===== config.mk =====
export PLATFORM = asap7
export DESIGN_NAME = ether_udp_demo_rx
export DESIGN_NICKNAME = d
export VERILOG_FILES = /design/src/rtl/ether_udp_demo_rx_pkg.sv /design/src/rtl/ether_crc32_chk.sv /design/src/rtl/ether_udp_demo_rx.sv
export SDC_FILE = /design/constraint.sdc
export NUM_CORES = 1
export LEC_CHECK = 0
export ABC_AREA = 1
export BUFFER_PORTS_ARGS = -buffer_cell BUFx2_ASAP7_75t_R
export CAP_MARGIN = 10
export CORE_MARGIN = 1.2
export CORE_UTILIZATION = 50
export CORNER = BC
export DETAILED_ROUTE_END_ITERATION = 10
export GPL_TIMING_DRIVEN = 1
export MAX_ROUTING_LAYER = M5
export PLACE_DENSITY_LB_ADDON = 0.3
export SYNTH_ARGS = -nofsm -noshare
export SYNTH_HDL_FRONTEND = slang
export SYNTH_SLANG_ARGS = --single-unit

===== constraint.sdc =====
# times in ps, capacitances in fF
create_clock -name phy_rx_clk -period 375 [get_ports phy_rx_clk]
set_input_delay 37.5 -clock phy_rx_clk [delete_from_list [all_inputs] [get_ports phy_rx_clk]]
set_output_delay 37.5 -clock phy_rx_clk [all_outputs]
set_load 10 [all_outputs]

===== src/rtl/ether_udp_demo_rx_pkg.sv =====
// ----------------------------------------------------------------------------
// ether_udp_demo_rx_pkg : shared constants, states and CRC helper for UDP RX
// Rev 1.0
// ----------------------------------------------------------------------------
`default_nettype none

package ether_udp_demo_rx_pkg;

  typedef enum logic [2:0] {
    ST_WAIT_IDLE = 3'd0,
    ST_IDLE      = 3'd1,
    ST_PRE       = 3'd2,
    ST_HDR       = 3'd3,
    ST_PAYLOAD   = 3'd4,
    ST_CHECK     = 3'd5,
    ST_DROP      = 3'd6
  } rx_state_t;

  localparam int CNT_W = 12;
  typedef logic [CNT_W-1:0] cnt_t;

  localparam logic [15:0] ETH_TYPE_IPV4 = 16'h0800;
  localparam logic [7:0]  IP_VER_IHL    = 8'h45;
  localparam logic [7:0]  IP_PROTO_UDP  = 8'h11;
  localparam logic [7:0]  PREAMBLE      = 8'h55;
  localparam logic [7:0]  SFD           = 8'hd5;

  // Byte offsets counted from the first destination MAC byte (index 0)
  localparam cnt_t OFF_ETH_TYPE   = 12'd12;
  localparam cnt_t OFF_VER_IHL    = 12'd14;
  localparam cnt_t OFF_PROTO      = 12'd23;
  localparam cnt_t OFF_SRC_IP_LSB = 12'd29;
  localparam cnt_t OFF_DST_IP     = 12'd30;
  localparam cnt_t OFF_DST_PORT   = 12'd36;
  localparam cnt_t OFF_HDR_LAST   = 12'd41;
  localparam cnt_t OFF_PAYLOAD    = 12'd42;
  localparam cnt_t MIN_FRAME      = 12'd64;

  localparam logic [31:0] CRC_INIT     = 32'hffff_ffff;
  localparam logic [31:0] CRC_POLY_REF = 32'hedb8_8320;

  // Reflected CRC-32 update, LSB of each byte first as on the wire
  function automatic logic [31:0] crc32_byte(input logic [31:0] crc, input logic [7:0] data);
    logic [31:0] c;
    c = crc ^ {24'd0, data};
    for (int i = 0; i < 8; i++) begin
      c = c[0] ? ((c >> 1) ^ CRC_POLY_REF) : (c >> 1);
    end
    return c;
  endfunction

endpackage

`default_nettype wire


===== src/rtl/ether_crc32_chk.sv =====
// ----------------------------------------------------------------------------
// ether_crc32_chk : byte-wide Ethernet CRC-32 accumulator, output in wire order
// Rev 1.0
// ----------------------------------------------------------------------------
`default_nettype none

module ether_crc32_chk
  import ether_udp_demo_rx_pkg::*;
(
  input  logic        clk,
  input  logic        rst_n,
  input  logic        clear,
  input  logic        calc,
  input  logic [7:0]  data,
  output logic [31:0] crc_out
);

  logic [31:0] crc_reg;

  always_ff @(posedge clk) begin
    if (!rst_n) begin
      crc_reg <= CRC_INIT;
    end else if (clear) begin
      crc_reg <= CRC_INIT;
    end else if (calc) begin
      crc_reg <= crc32_byte(crc_reg, data);
    end
  end

  // Byte-swapped complement: crc_out[31:24] is the first FCS byte on the wire
  assign crc_out = ~{crc_reg[7:0], crc_reg[15:8], crc_reg[23:16], crc_reg[31:24]};

endmodule

`default_nettype wire


===== src/rtl/ether_udp_demo_rx.sv =====
// ----------------------------------------------------------------------------
// ether_udp_demo_rx : GMII UDP demo receiver with MAC/IP/port filter and FCS
// Rev 1.0
// ----------------------------------------------------------------------------
`default_nettype none

module ether_udp_demo_rx
  import ether_udp_demo_rx_pkg::*;
#(
  parameter logic [47:0] BASE_MAC_ADDR = 48'h00301ba0a470,
  parameter logic [31:0] BASE_IP_ADDR  = {8'd172, 8'd16, 8'd0, 8'd100},
  parameter logic [15:0] UDP_PORT      = 16'd8888,
  parameter logic [11:0] MAX_FRAME     = 12'd1518
) (
  input  logic        phy_rx_clk,
  input  logic        rst_n,
  input  logic        phy_rx_dv,
  input  logic        phy_rx_er,
  input  logic [7:0]  phy_rx_data,
  input  logic        id,
  output logic [6:0]  data_out,
  output logic        data_valid,
  output logic        peer_id,
  output logic [15:0] good_cnt,
  output logic [15:0] crc_err_cnt,
  output logic [15:0] drop_cnt
);

  rx_state_t   state;
  cnt_t        cnt;
  logic [31:0] fcs_dly;
  logic [6:0]  data_tmp;
  logic        peer_id_tmp;
  logic        bcast_ok;
  logic        ucast_ok;

  logic [47:0] own_mac;
  logic [31:0] own_ip;
  logic [7:0]  exp_byte;
  logic        is_mac;
  logic        must_match;
  logic        bcast_next;
  logic        ucast_next;
  logic        hdr_ok;
  logic        too_long;
  logic        crc_clear;
  logic        crc_calc;
  logic [31:0] crc_out;

  assign own_mac = {BASE_MAC_ADDR[47:1], id};
  assign own_ip  = {BASE_IP_ADDR[31:1], id};

  always_comb begin
    exp_byte   = 8'h00;
    is_mac     = 1'b0;
    must_match = 1'b0;
    case (cnt)
      12'd0:                  begin is_mac = 1'b1; exp_byte = own_mac[47:40]; end
      12'd1:                  begin is_mac = 1'b1; exp_byte = own_mac[39:32]; end
      12'd2:                  begin is_mac = 1'b1; exp_byte = own_mac[31:24]; end
      12'd3:                  begin is_mac = 1'b1; exp_byte = own_mac[23:16]; end
      12'd4:                  begin is_mac = 1'b1; exp_byte = own_mac[15:8];  end
      12'd5:                  begin is_mac = 1'b1; exp_byte = own_mac[7:0];   end
      OFF_ETH_TYPE:           begin must_match = 1'b1; exp_byte = ETH_TYPE_IPV4[15:8]; end
      OFF_ETH_TYPE + 12'd1:   begin must_match = 1'b1; exp_byte = ETH_TYPE_IPV4[7:0];  end
      OFF_VER_IHL:            begin must_match = 1'b1; exp_byte = IP_VER_IHL;          end
      OFF_PROTO:              begin must_match = 1'b1; exp_byte = IP_PROTO_UDP;        end
      OFF_DST_IP:             begin must_match = 1'b1; exp_byte = own_ip[31:24];       end
      OFF_DST_IP + 12'd1:     begin must_match = 1'b1; exp_byte = own_ip[23:16];       end
      OFF_DST_IP + 12'd2:     begin must_match = 1'b1; exp_byte = own_ip[15:8];        end
      OFF_DST_IP + 12'd3:     begin must_match = 1'b1; exp_byte = own_ip[7:0];         end
      OFF_DST_PORT:           begin must_match = 1'b1; exp_byte = UDP_PORT[15:8];      end
      OFF_DST_PORT + 12'd1:   begin must_match = 1'b1; exp_byte = UDP_PORT[7:0];       end
      default:                begin end
    endcase
  end

  // Broadcast and unicast MAC matches are tracked in parallel across bytes 0-5
  assign bcast_next = bcast_ok & (phy_rx_data == 8'hff);
  assign ucast_next = ucast_ok & (phy_rx_data == exp_byte);
  assign hdr_ok     = is_mac ? (bcast_next | ucast_next)
                             : (!must_match || (phy_rx_data == exp_byte));
  assign too_long   = (cnt == MAX_FRAME);

  assign crc_clear = (state == ST_PRE) && phy_rx_dv && (phy_rx_data == SFD);
  assign crc_calc  = ((state == ST_HDR) || (state == ST_PAYLOAD)) && phy_rx_dv && (cnt >= 12'd4);

  ether_crc32_chk u_crc (
    .clk     (phy_rx_clk),
    .rst_n   (rst_n),
    .clear   (crc_clear),
    .calc    (crc_calc),
    .data    (fcs_dly[31:24]),
    .crc_out (crc_out)
  );

  always_ff @(posedge phy_rx_clk) begin
    if (!rst_n) begin
      state       <= ST_WAIT_IDLE;
      cnt         <= '0;
      fcs_dly     <= '0;
      data_tmp    <= '0;
      peer_id_tmp <= 1'b0;
      bcast_ok    <= 1'b0;
      ucast_ok    <= 1'b0;
      data_out    <= '0;
      data_valid  <= 1'b0;
      peer_id     <= 1'b0;
      good_cnt    <= '0;
      crc_err_cnt <= '0;
      drop_cnt    <= '0;
    end else begin
      data_valid <= 1'b0;
      case (state)
        ST_WAIT_IDLE: begin
          if (!phy_rx_dv) state <= ST_IDLE;
        end
        ST_IDLE: begin
          if (phy_rx_dv && (phy_rx_data == PREAMBLE)) state <= ST_PRE;
        end
        ST_PRE: begin
          if (phy_rx_dv && (phy_rx_data == SFD)) begin
            state    <= ST_HDR;
            cnt      <= '0;
            bcast_ok <= 1'b1;
            ucast_ok <= 1'b1;
          end else if (!(phy_rx_dv && (phy_rx_data == PREAMBLE))) begin
            state <= ST_WAIT_IDLE;
          end
        end
        ST_HDR: begin
          if (!phy_rx_dv) begin
            drop_cnt <= drop_cnt + 16'd1;
            state    <= ST_IDLE;
          end else if (phy_rx_er || !hdr_ok || too_long) begin
            drop_cnt <= drop_cnt + 16'd1;
            state    <= ST_DROP;
          end else begin
            cnt     <= cnt + 12'd1;
            fcs_dly <= {fcs_dly[23:0], phy_rx_data};
            if (is_mac) begin
              bcast_ok <= bcast_next;
              ucast_ok <= ucast_next;
            end
            if (cnt == OFF_SRC_IP_LSB) peer_id_tmp <= phy_rx_data[0];
            if (cnt == OFF_HDR_LAST) state <= ST_PAYLOAD;
          end
        end
        ST_PAYLOAD: begin
          if (!phy_rx_dv) begin
            state <= ST_CHECK;
          end else if (phy_rx_er || too_long) begin
            drop_cnt <= drop_cnt + 16'd1;
            state    <= ST_DROP;
          end else begin
            cnt     <= cnt + 12'd1;
            fcs_dly <= {fcs_dly[23:0], phy_rx_data};
            if (cnt == OFF_PAYLOAD) data_tmp <= phy_rx_data[6:0];
          end
        end
        ST_CHECK: begin
          // The delay line now holds exactly the four FCS bytes
          if (cnt < MIN_FRAME) begin
            drop_cnt <= drop_cnt + 16'd1;
          end else if (crc_out == fcs_dly) begin
            data_out   <= data_tmp;
            peer_id    <= peer_id_tmp;
            data_valid <= 1'b1;
            good_cnt   <= good_cnt + 16'd1;
          end else begin
            crc_err_cnt <= crc_err_cnt + 16'd1;
          end
          state <= ST_IDLE;
        end
        ST_DROP: begin
          if (!phy_rx_dv) state <= ST_IDLE;
        end
        default: state <= ST_WAIT_IDLE;
      endcase
    end
  end

endmodule

`default_nettype wire


==> qor.yml, run 1 <==
run_status:
  status: "finished, final reports clean"
drt:
  viasPerCell: 6.86
  wl_per_cell_um: 1.94
  drt_iter0_drc: 222
  antenna_left: 0
  drt-m2-wl_mm: 1.13
  wl_mm: 2.52
  dr_total_vias: 8933
  firstDrtPassIters: 4
  wl_m4_um: 172
  drc_errors: 0
  dr_wl_m3_mm: 1.19
floorplan:
  io_pins: 70
  core_um2: 267
  start_util_pct: 51.4
  die_h_um: 19.0
  fp.dieW_um: 19.0
  num_rows: 60
  design.die.area_um2: 360
pwr:
  p_int_mw: 1.54
  cellLeakagePower_nw: 103
  switching_share_pct: 34.2
  ir_drop_mv: 5.03
  power_density_nw_per_um2: 15600
  p_switching_mw: 0.800
  p_comb_share_pct: 41.8
  pwr-share-seq_pct: 30.5
  p_clk_share_pct: 27.7
global_route:
  grt_pass1_vias: 8303
  busiest_layer: "M2"
  m3_usage_pct: 16.7
  m4_usage_pct: 1.83
  grt_pass1_wl_mm: 4.13
  grt_usage_pct: 11.2
  grt_start_max_net_pins: 53
  grt_overflow: 0
  grt_util_m2_pct: 21.8
setup_path:
  crit_required_ps: 424
  crit_path_start: "cnt[2]$_SDFFE_PN0P_"
  worst-path-max-fanout: 34
  crit_path_top_delay_cell: "DFFHQNx1"
  crit_chain: "INVx1, NAND2x2, NOR2x2, INVx3, NOR2x1, NOR2x1, NAND2x1, XOR2x2, NAND2x1, INVx1, NAND2x1, NOR2x1, AOI21x1, OAI21x1, NAND2x2, BUFx6f, OAI21x1, AOI21x1"
  worstSetupEndpoint: "fcs_dly[6]$_SDFFE_PN0P_"
  slowest_delay_ps: 47
  r2r-start: "cnt[2]$_SDFFE_PN0P_"
  cp-end-kind: "register"
  critical_path_class: "reg -> reg"
  rr_endpoint: "fcs_dly[6]$_SDFFE_PN0P_"
  ff2ff_path_depth: 18
  cp-start-kind: "register"
  timing.reg2reg.setup_slack_ps: 16
  crit_arrival_ps: 408
placed_design:
  place_inst: 1263
  gp_congestion: 0.645
  dp_hpwl_mm: 1.94
  port-buffer-count: 69
  placed_cell_area_um2: 144
synthesis:
  netlist_area_um2: 137
  synthCells: 1100
  synth_ff_type: "DFFHQNx1"
  syn_avg_cell_area_um2: 0.125
  synth_top_area_share_pct: 31.0
  yosys_warnings: 1
  netlist_top_cells_count: "INVx1 (157), DFFHQNx1 (146), NAND2x1 (107), XOR2x2 (107), NOR2x1 (93)"
  seq_area_frac_synth_pct: 31.0
  ys_seq_elements: 146
  yosysMostFrequentCell: "INVx1"
  yosys.area.top_type: "DFFHQNx1"
  synth_cell_types: 37
  synth_area_leaders: "DFFHQNx1 (31%), XOR2x2 (13%), NAND2x1 (6.8%)"
  synth_fp_nets: 1113
  ys_async_sr_fraction_pct: 0
timing:
  tns_ps: 0
  clock_skew_ps: 9.16
  drv_slew: 0
  holdWs_ps: 2.28
  hold_viol_final: 0
  fin_crit_sh_pct: 95.8
  rsz0062_at_grt: "no"
  maxSlewHeadroom_pct: 42.7
  min_period_ps: 359
  setup_viol: 0
  fmax_ghz: 2.78
  tightest_slew_ps: 183
worst_hold_path:
  hold_path_class: "in -> reg"
clocking:
  cts_sinks: 146
  post_cts_resized: 0
  htreeDepth: 4
  cts_root_buf: "BUFx4"
  numCtsBuffers: 17
  clk_path_buf_depth: 2
  clock_latency_ps: 67
  cts_tree: "done"
  post-cts-setup-buffers: 0
  clkTransAtPathRegs_ps: 15
finish:
  fill_cells: 1413
  fin_util_pct: 56.3
  regArea_um2: 42.6
  num_antenna_cells: 0
  drive_above_1_share_pct: 29.1
  multi_input_area_um2: 83.6
  fin_area_um2: 150
  area_growth_pct: 9.42
  nets: 1183
  fin_cells: 1303
run:
  cap_violations: 0
cell usage in the layout, fill, tap and decap left out, types with 2 or more instances in the layout:
master and n:
OR5x1 4, INVx1 156, NAND2x2 12, XOR2x2 107
BUFx12 2, AO21x1 77, OA21x2 27, AND2x2 28
INVx3 5, NAND3x1 19, BUFx4f 3, INVx2 6
DFFHQNx1 146, AND5x1 10, OA211x2 17, AOI21x1 74
NAND2x1 106, BUFx10 16, OAI21x1 68, AND4x1 17
AOI211x1 2, BUFx24 2, BUFx2 78, BUFx3 14
AND3x1 44, INVx5 2, OR4x1 11, XNOR2x2 14
AO221x1 2, OAI22x1 2, NOR2x2 5, INVx6 2
NOR3x1 5, NOR2x1 93
logic make-up after synthesis:
group | synth area share (%)
and+or+nand+nor | 25.4
buffers and inverters | 8.06
AOI/OAI and AO/OA | 21.2
xor gates and xnor gates | 14.3
DFF | 31.0
final cells by class:
| cell class | instances | area share (%) |
|---|---|---|
| multi-input combinational | 748 | 55.7 |
| sequential | 146 | 28.4 |
| inverter | 165 | 4.95 |
| timing repair buffer | 92 | 4.65 |
| clock buffer | 25 | 3.42 |
| tap | 120 | 2.33 |
| clock inverter | 7 | 0.573 |
per-layer routing:
metal	vias up	share of wire, %
M7	-	0
M6	0	0
M5	0	1.5
M4	46	6.8
M3	353	47
M2	4827	45
M1	3707	-
worst min-delay path by stage:
stage	start	endpoint	cells after the start
after floorplan	fcs_dly[26]$_SDFFE_PN0P_	fcs_dly[26]$_SDFFE_PN0P_	1
after global placement	fcs_dly[27]$_SDFFE_PN0P_	fcs_dly[27]$_SDFFE_PN0P_	1
after detailed placement	fcs_dly[27]$_SDFFE_PN0P_	fcs_dly[27]$_SDFFE_PN0P_	1
after CTS	phy_rx_data[0]	fcs_dly[0]$_SDFFE_PN0P_	3
after global routing	phy_rx_data[0]	fcs_dly[0]$_SDFFE_PN0P_	3
final	phy_rx_data[0]	fcs_dly[0]$_SDFFE_PN0P_	3
per-stage QoR:
stage | setup slack, ps | total power, mW
finish | 15.7 | 2.34
global route | 2.14 | 2.41
CTS | 22.1 | 2.35
detailed placement | 24.7 | 1.71
global placement | 29.6 | 1.71
floorplan | 46.3 | 1.65
power by group through the flow:
stage	Sequential [mW]	Clock, mW	Combinational [mW]
global placement	0.736	0	0.970
finish	0.716	0.648	0.979
detailed placement	0.736	0	0.974
CTS	0.716	0.654	0.978
global route	0.718	0.674	1.02
floorplan	0.728	0	0.919
timing repair:
item / 4_1_cts / 5_1_grt
hold buffers: 7 / 1
setup endpoints to repair: 0 / 0
endpoints found under the hold margin: 7 / 1
worst max-delay path: cells and delay by family, from the launching register on:
kind / cells / cell delay, ps
AO/OA/AOI/OAI: 4 / 56
XOR/XNOR: 1 / 20
flip-flops: 1 / 47
AND/OR/NAND/NOR: 9 / 131
buffers and inverters: 4 / 69
Note: power is estimated with default switching activity, not from simulation.
==> run 2, diff against run 1 <==
Settings changed: ABC_AREA 1 to default.
==> qor.yml, run 2 <==
drt:
  dr_total_vias: 8588  # was 8933
  drc_errors: 0  # unchanged
  antenna_left: 0  # unchanged
  wl_mm: 2.42  # was 2.52 mm
  firstDrtPassIters: 6  # was 4
  wl_per_cell_um: 2.05  # was 1.94 um
  drt_iter0_drc: 245  # was 222
  viasPerCell: 7.27  # was 6.86
pwr:
  p_clk_share_pct: 49.0  # was 27.7%
  pwr-share-seq_pct: 42.8  # was 30.5%
  power_density_nw_per_um2: 10100  # was 15600 nW/um2
  p_int_mw: 1.06  # was 1.54 mW
  cellLeakagePower_nw: 102  # was 103 nW
  p_comb_share_pct: 8.2  # was 41.8%
  ir_drop_mv: 6.95  # was 5.03 mV
  switching_share_pct: 24.0  # was 34.2%
  p_switching_mw: 0.336  # was 0.800 mW
timing:
  fmax_ghz: 2.83  # was 2.78 GHz
  tns_ps: 0  # unchanged
  maxSlewHeadroom_pct: 53.1  # was 42.7%
  tightest_slew_ps: 150  # was 183 ps
  holdWs_ps: 2.02  # was 2.28 ps
  clock_skew_ps: 4.55  # was 9.16 ps
  hold_viol_final: 0  # unchanged
  fin_crit_sh_pct: 94.2  # was 95.8%
  rsz0062_at_grt: "no"  # unchanged
  min_period_ps: 353  # was 359 ps
  setup_viol: 0  # unchanged
  drv_slew: 0  # unchanged
setup_path:
  critical_path_class: "reg -> reg"  # unchanged
  cp-start-kind: "register"  # unchanged
  worst-path-buf-inv: 0  # was 4
  crit_chain: "XNOR2x2, OR4x1, OR5x1, OR3x1, OR3x1, OR5x1, OR3x2, OR4x1, OAI21x1, AND3x2"  # was INVx1, NAND2x2, NOR2x2, INVx3, NOR2x1, NOR2x1, NAND2x1, XOR2x2, NAND2x1, INVx1, NAND2x1, NOR2x1, AOI21x1, OAI21x1, NAND2x2, BUFx6f, OAI21x1, AOI21x1
  crit_path_top_delay_cell: "OR5x1"  # was DFFHQNx1
  rr_endpoint: "good_cnt[11]$_SDFFE_PN0P_"  # was fcs_dly[6]$_SDFFE_PN0P_
  timing.reg2reg.setup_slack_ps: 22  # was 16 ps
  r2r-start: "u_crc.crc_reg[5]$_SDFFE_PP1P_"  # was cnt[2]$_SDFFE_PN0P_
  crit_arrival_ps: 406  # was 408 ps
  crit_path_start: "u_crc.crc_reg[5]$_SDFFE_PP1P_"  # was cnt[2]$_SDFFE_PN0P_
  cp-end-kind: "register"  # unchanged
  path_delay_family: "simple AND/OR/NAND/NOR gates"  # unchanged
  slowest_delay_ps: 44  # was 47 ps
  worst-path-max-fanout: 6  # was 34
  ff2ff_path_depth: 10  # was 18
  crit_required_ps: 428  # was 424 ps
clocking:
  clk_path_buf_depth: 2  # unchanged
  clkTransAtPathRegs_ps: 15  # about the same
  numCtsBuffers: 17  # unchanged
  cts_root_buf: "BUFx4"  # unchanged
  htreeDepth: 4  # unchanged
  clock_latency_ps: 64  # was 67 ps
  cts_sinks: 146  # unchanged
  cts_tree: "done"  # unchanged
finish:
  fin_cells: 1181  # was 1303
  fin_util_pct: 57.0  # was 56.3%
  area_growth_pct: 11.1  # was 9.42%
  regArea_um2: 42.6  # unchanged
  final_cell_mix: "DFFHQNx1 (146), INVx1 (138), XNOR2x2 (104), AO21x1 (104), BUFx2 (72)"  # was INVx1 (156), DFFHQNx1 (146), XOR2x2 (107), NAND2x1 (106), NOR2x1 (93)
  final_common_cell: "DFFHQNx1"  # was INVx1
  drive_above_1_share_pct: 38.0  # was 29.1%
  multi_input_area_um2: 71.9  # was 83.6 um2
  num_antenna_cells: 0  # unchanged
  nets: 1067  # was 1183
  fill_cells: 1258  # was 1413
floorplan:
  fp.dieW_um: 18.2  # was 19.0 um
  design.die.area_um2: 330  # was 360 um2
  core_um2: 242  # was 267 um2
  start_util_pct: 51.3  # was 51.4%
  num_rows: 57  # was 60
  io_pins: 70  # unchanged
  die_h_um: 18.2  # was 19.0 um
placed_design:
  gp_congestion: 0.592  # was 0.645
  dp_hpwl_mm: 1.73  # was 1.94 mm
  place_inst: 1146  # was 1263
  port-buffer-count: 69  # unchanged
synthesis:
  synthCells: 990  # was 1100
  netlist_area_um2: 124  # was 137 um2
  netlist_top_cells_count: "DFFHQNx1 (146), INVx1 (138), AO21x1 (104), XNOR2x2 (104), NAND2x1 (69)"  # was INVx1 (157), DFFHQNx1 (146), NAND2x1 (107), XOR2x2 (107), NOR2x1 (93)
  yosys.area.top_type: "DFFHQNx1"  # unchanged
  synth_fp_nets: 1003  # was 1113
  ys_seq_elements: 146  # unchanged
  synth_ff_type: "DFFHQNx1"  # unchanged
  ys_async_sr_fraction_pct: 0  # unchanged
  yosysMostFrequentCell: "DFFHQNx1"  # was INVx1
  yosys_warnings: 1  # unchanged
  syn_avg_cell_area_um2: 0.125  # about the same
  synth_top_area_share_pct: 34.3  # was 31.0%
  synth_area_leaders: "DFFHQNx1 (34%), XNOR2x2 (13%), AO21x1 (7.3%)"  # was DFFHQNx1 (31%), XOR2x2 (13%), NAND2x1 (6.8%)
  seq_area_frac_synth_pct: 34.3  # was 31.0%
  synth_cell_types: 34  # was 37
worst_hold_path:
  hold_start: "phy_rx_data[6]"  # was phy_rx_data[0]
  hold_path_depth: 2  # was 3
  hold_path_class: "in -> reg"  # unchanged
  worstHoldEndpoint: "fcs_dly[6]$_SDFFE_PN0P_"  # was fcs_dly[0]$_SDFFE_PN0P_
run:
  cap_violations: 0  # unchanged
global_route:
  grt_pass1_vias: 7952  # was 8303
  grt_start_max_net_pins: 122  # was 53
  grt_overflow: 0  # unchanged
  grt_pass1_wl_mm: 3.85  # was 4.13 mm
  grt_usage_pct: 11.7  # was 11.2%
run_status:
  status: "finished, final reports clean"  # unchanged
==> run 2: metrics by stage <==
stage                     area [um2]  worst slack [ps]  total power [mW]
after floorplan                  124              33.6             0.715
final                            138              21.8              1.40
after global placement           131              23.7             0.731
after CTS                        138              24.7              1.40
after global routing             138              16.5              1.42
after detailed placement         131              21.6             0.731
==> run 2: area by class of cell <==
| class | instances | area share, % |
|---|---|---|
| multi-input cells | 656 | 52.1 |
| flip-flops and latches | 146 | 30.9 |
| repair buffers | 95 | 5.44 |
| inverters | 138 | 4.38 |
| clock buffers | 24 | 3.84 |
| well taps | 114 | 2.41 |
| clock inverters | 8 | 0.931 |
==> run 2: repair_timing <==
item,CTS,global route
endpoints found under the hold margin,1,3
setup buffers,0,0
resized for setup,0,0
hold buffers,1,2
==> run 2: cells by family after synthesis <==
logic type	synth area share, %
XOR/XNOR	15.2
buffers and inverters	7.81
AO/OA/AOI/OAI	20.0
flip-flops	34.3
AND/OR/NAND/NOR	22.7
==> run 2: worst max path at each step <==
| stage | to | cells after the start |
|---|---|---|
| finish | good_cnt[11]$_SDFFE_PN0P_ | 10 |
| global route | good_cnt[11]$_SDFFE_PN0P_ | 10 |
| CTS | good_cnt[11]$_SDFFE_PN0P_ | 10 |
| detailed placement | good_cnt[11]$_SDFFE_PN0P_ | 10 |
| global placement | good_cnt[11]$_SDFFE_PN0P_ | 10 |
| floorplan | crc_err_cnt[14]$_SDFFE_PN0P_ | 11 |
==> run 2: per-layer routing <==
layer | GRT usage, % | up-vias | routed length [um]
M3 | 18.0 | 382 | 1190
M6 | - | 0 | 0
M1 | - | 3478 | -
M4 | 2.08 | 72 | 174
M7 | - | - | 0
M5 | 2.24 | 0 | 69
M2 | 21.2 | 4656 | 984
==> run 2: power groups by stage <==
stage / Clock (mW) / Sequential, mW / Combinational, mW
2_1_floorplan: 0 / 0.617 / 0.0971
3_3_place_gp: 0 / 0.618 / 0.113
3_5_place_dp: 0 / 0.618 / 0.114
4_1_cts: 0.689 / 0.599 / 0.114
5_1_grt: 0.706 / 0.598 / 0.119
6_report: 0.685 / 0.598 / 0.115
==> run 3, diff against run 2 <==
Settings changed: PLACE_DENSITY from default to 0.67, PLACE_DENSITY_LB_ADDON 0.3 to default.
==> qor.yml, run 3 (synthesis gave the netlist of run 2 again) <==
run_status:
  status: "finished, final reports clean"  # unchanged
drt:
  wl_mm: 2.44  # was 2.42 mm
  viasPerCell: 7.27  # about the same
  drc_errors: 0  # unchanged
  wl_per_cell_um: 2.06  # was 2.05 um
  antenna_left: 0  # unchanged
  firstDrtPassIters: 4  # was 6
  dr_total_vias: 8617  # was 8588
  drt_iter0_drc: 314  # was 245
timing:
  tns_ps: 0  # unchanged
  maxSlewHeadroom_pct: 61.2  # was 53.1%
  fin_crit_sh_pct: 93.8  # was 94.2%
  drv_slew: 0  # unchanged
  rsz0062_at_grt: "no"  # unchanged
  tightest_slew_ps: 124  # was 150 ps
  hold_viol_final: 0  # unchanged
  fmax_ghz: 2.84  # was 2.83 GHz
  setup_viol: 0  # unchanged
  min_period_ps: 352  # was 353 ps
  clock_skew_ps: 4.97  # was 4.55 ps
floorplan:
  io_pins: 70  # unchanged
  core_um2: 242  # unchanged
  die_h_um: 18.2  # unchanged
  num_rows: 57  # unchanged
  design.die.area_um2: 330  # unchanged
  fp.dieW_um: 18.2  # unchanged
  start_util_pct: 51.3  # unchanged
setup_path:
  slowest_delay_ps: 44  # about the same
  worstSetupEndpoint: "good_cnt[11]$_SDFFE_PN0P_"  # unchanged
  crit_path_start: "u_crc.crc_reg[1]$_SDFFE_PP1P_"  # was u_crc.crc_reg[5]$_SDFFE_PP1P_
  worst-path-max-fanout: 6  # unchanged
  cp-start-kind: "register"  # unchanged
  crit_required_ps: 429  # was 428 ps
  crit_path_top_delay_cell: "OR5x1"  # unchanged
  timing.reg2reg.setup_slack_ps: 23  # was 22 ps
  crit_arrival_ps: 406  # about the same
  rr_endpoint: "good_cnt[11]$_SDFFE_PN0P_"  # unchanged
  critical_path_class: "reg -> reg"  # unchanged
  crit_chain: "XNOR2x2, OR4x1, OR5x1, OR3x1, OR3x1, OR5x1, OR3x2, OR4x1, OAI21x1, AND3x2"  # unchanged
  ff2ff_path_depth: 10  # unchanged
  r2r-start: "u_crc.crc_reg[1]$_SDFFE_PP1P_"  # was u_crc.crc_reg[5]$_SDFFE_PP1P_
  cp-end-kind: "register"  # unchanged
finish:
  fill_cells: 1273  # was 1258
  final_common_cell: "DFFHQNx1"  # unchanged
  fin_cells: 1185  # was 1181
  area_growth_pct: 11.2  # was 11.1%
  num_antenna_cells: 0  # unchanged
  final_cell_mix: "DFFHQNx1 (146), INVx1 (138), XNOR2x2 (104), AO21x1 (104), BUFx2 (76)"  # was DFFHQNx1 (146), INVx1 (138), XNOR2x2 (104), AO21x1 (104), BUFx2 (72)
  nets: 1071  # was 1067
  drive_above_1_share_pct: 38.2  # was 38.0%
pwr:
  switching_share_pct: 24.5  # was 24.0%
  power_density_nw_per_um2: 10000  # was 10100 nW/um2
  p_switching_mw: 0.338  # was 0.336 mW
  pwr-share-seq_pct: 43.5  # was 42.8%
  ir_drop_mv: 5.02  # was 6.95 mV
  cellLeakagePower_nw: 102  # about the same
  p_clk_share_pct: 48.4  # was 49.0%
  total_power_mw: 1.38  # was 1.40 mW
  p_comb_share_pct: 8.1  # was 8.2%
  p_int_mw: 1.04  # was 1.06 mW
clocking:
  htreeDepth: 4  # unchanged
  cts_tree: "done"  # unchanged
  clock_latency_ps: 63  # was 64 ps
  clk_path_buf_depth: 2  # unchanged
  postCtsHoldBufs: 5  # was 1
  clkTransAtPathRegs_ps: 13  # was 15 ps
  cts_sinks: 146  # unchanged
  cts_root_buf: "BUFx4"  # unchanged
  post-cts-setup-buffers: 0  # unchanged
  post_cts_resized: 0  # unchanged
  numCtsBuffers: 17  # unchanged
worst_hold_path:
  hold_path_class: "in -> reg"  # unchanged
  hold_start: "phy_rx_data[3]"  # was phy_rx_data[6]
global_route:
  grt_overflow: 0  # unchanged
  grt_start_max_net_pins: 89  # was 122
  grt_pass1_vias: 7894  # was 7952
  grt_pass1_wl_mm: 3.91  # was 3.85 mm
  grt_usage_pct: 11.9  # was 11.7%
run:
  cap_violations: 0  # unchanged
placed_design:
  dp_hpwl_mm: 1.75  # was 1.73 mm
  port-buffer-count: 69  # unchanged
  gp_congestion: 0.642  # was 0.592
  place_inst: 1147  # was 1146
## run 3: cell types whose count changed in the layout (fill, tap and decap cells not counted), sizes merged
cell,before,now
BUF,119,122
INV,144,145
## run 3: metrics by stage
| stage | setup slack, ps | util (%) | hold WS [ps] | area [um2] |
|---|---|---|---|---|
| 3_5_place_dp | 19.8 | 54.2 | 41.0 | 131 |
| 3_3_place_gp | 23.9 | 54.2 | 40.3 | 131 |
| 5_1_grt | 15.8 | 57.1 | 0.109 | 138 |
| 2_1_floorplan | 33.6 | - | 39.0 | 124 |
| 4_1_cts | 23.7 | 57.0 | 0.0629 | 138 |
| 6_report | 23.2 | 57.1 | 1.89 | 138 |
## run 3: worst min-delay path by stage
stage                                endpoint  slack, ps  cells past startpoint
floorplan           drop_cnt[14]$_SDFFE_PN0P_         39                      1
global placement    drop_cnt[14]$_SDFFE_PN0P_         40                      1
detailed placement  drop_cnt[12]$_SDFFE_PN0P_         41                      1
CTS                  data_tmp[3]$_SDFFE_PN0P_       0.06                      2
global route         data_tmp[3]$_SDFFE_PN0P_        0.1                      2
finish               data_tmp[3]$_SDFFE_PN0P_          2                      2
## run 3: layout make-up
class	instances	area [um2]	area share, %
clock buffers	23	5.02	3.63
clock inverters	9	1.37	0.993
inverters	138	6.04	4.37
multi-input cells	656	71.9	52.1
flip-flops and latches	146	42.6	30.8
well taps	114	3.32	2.41
repair buffers	99	7.83	5.67
## run 3: power groups by stage
stage	Combinational, mW	Clock [mW]	Sequential, mW
after floorplan	0.0971	0	0.617
after global placement	0.110	0	0.620
after detailed placement	0.110	0	0.620
after CTS	0.112	0.672	0.601
after global routing	0.117	0.691	0.601
final	0.112	0.668	0.601
## run 3: routing by layer
metal	part of all wire, %	wire [um]	global-route usage, %
M2	42	1010	22.0
M3	49	1200	18.0
M4	6.6	161	2.09
M6	0	0	-
M5	2.7	65	2.21
M7	0	0	-
## run 3: critical path: cells and delay by family, from the launching register on
family           cells  cell delay, ps
AO/OA/AOI/OAI        1              11
AND/OR/NAND/NOR      8             253
XOR/XNOR             1              36
flip-flops           1              41
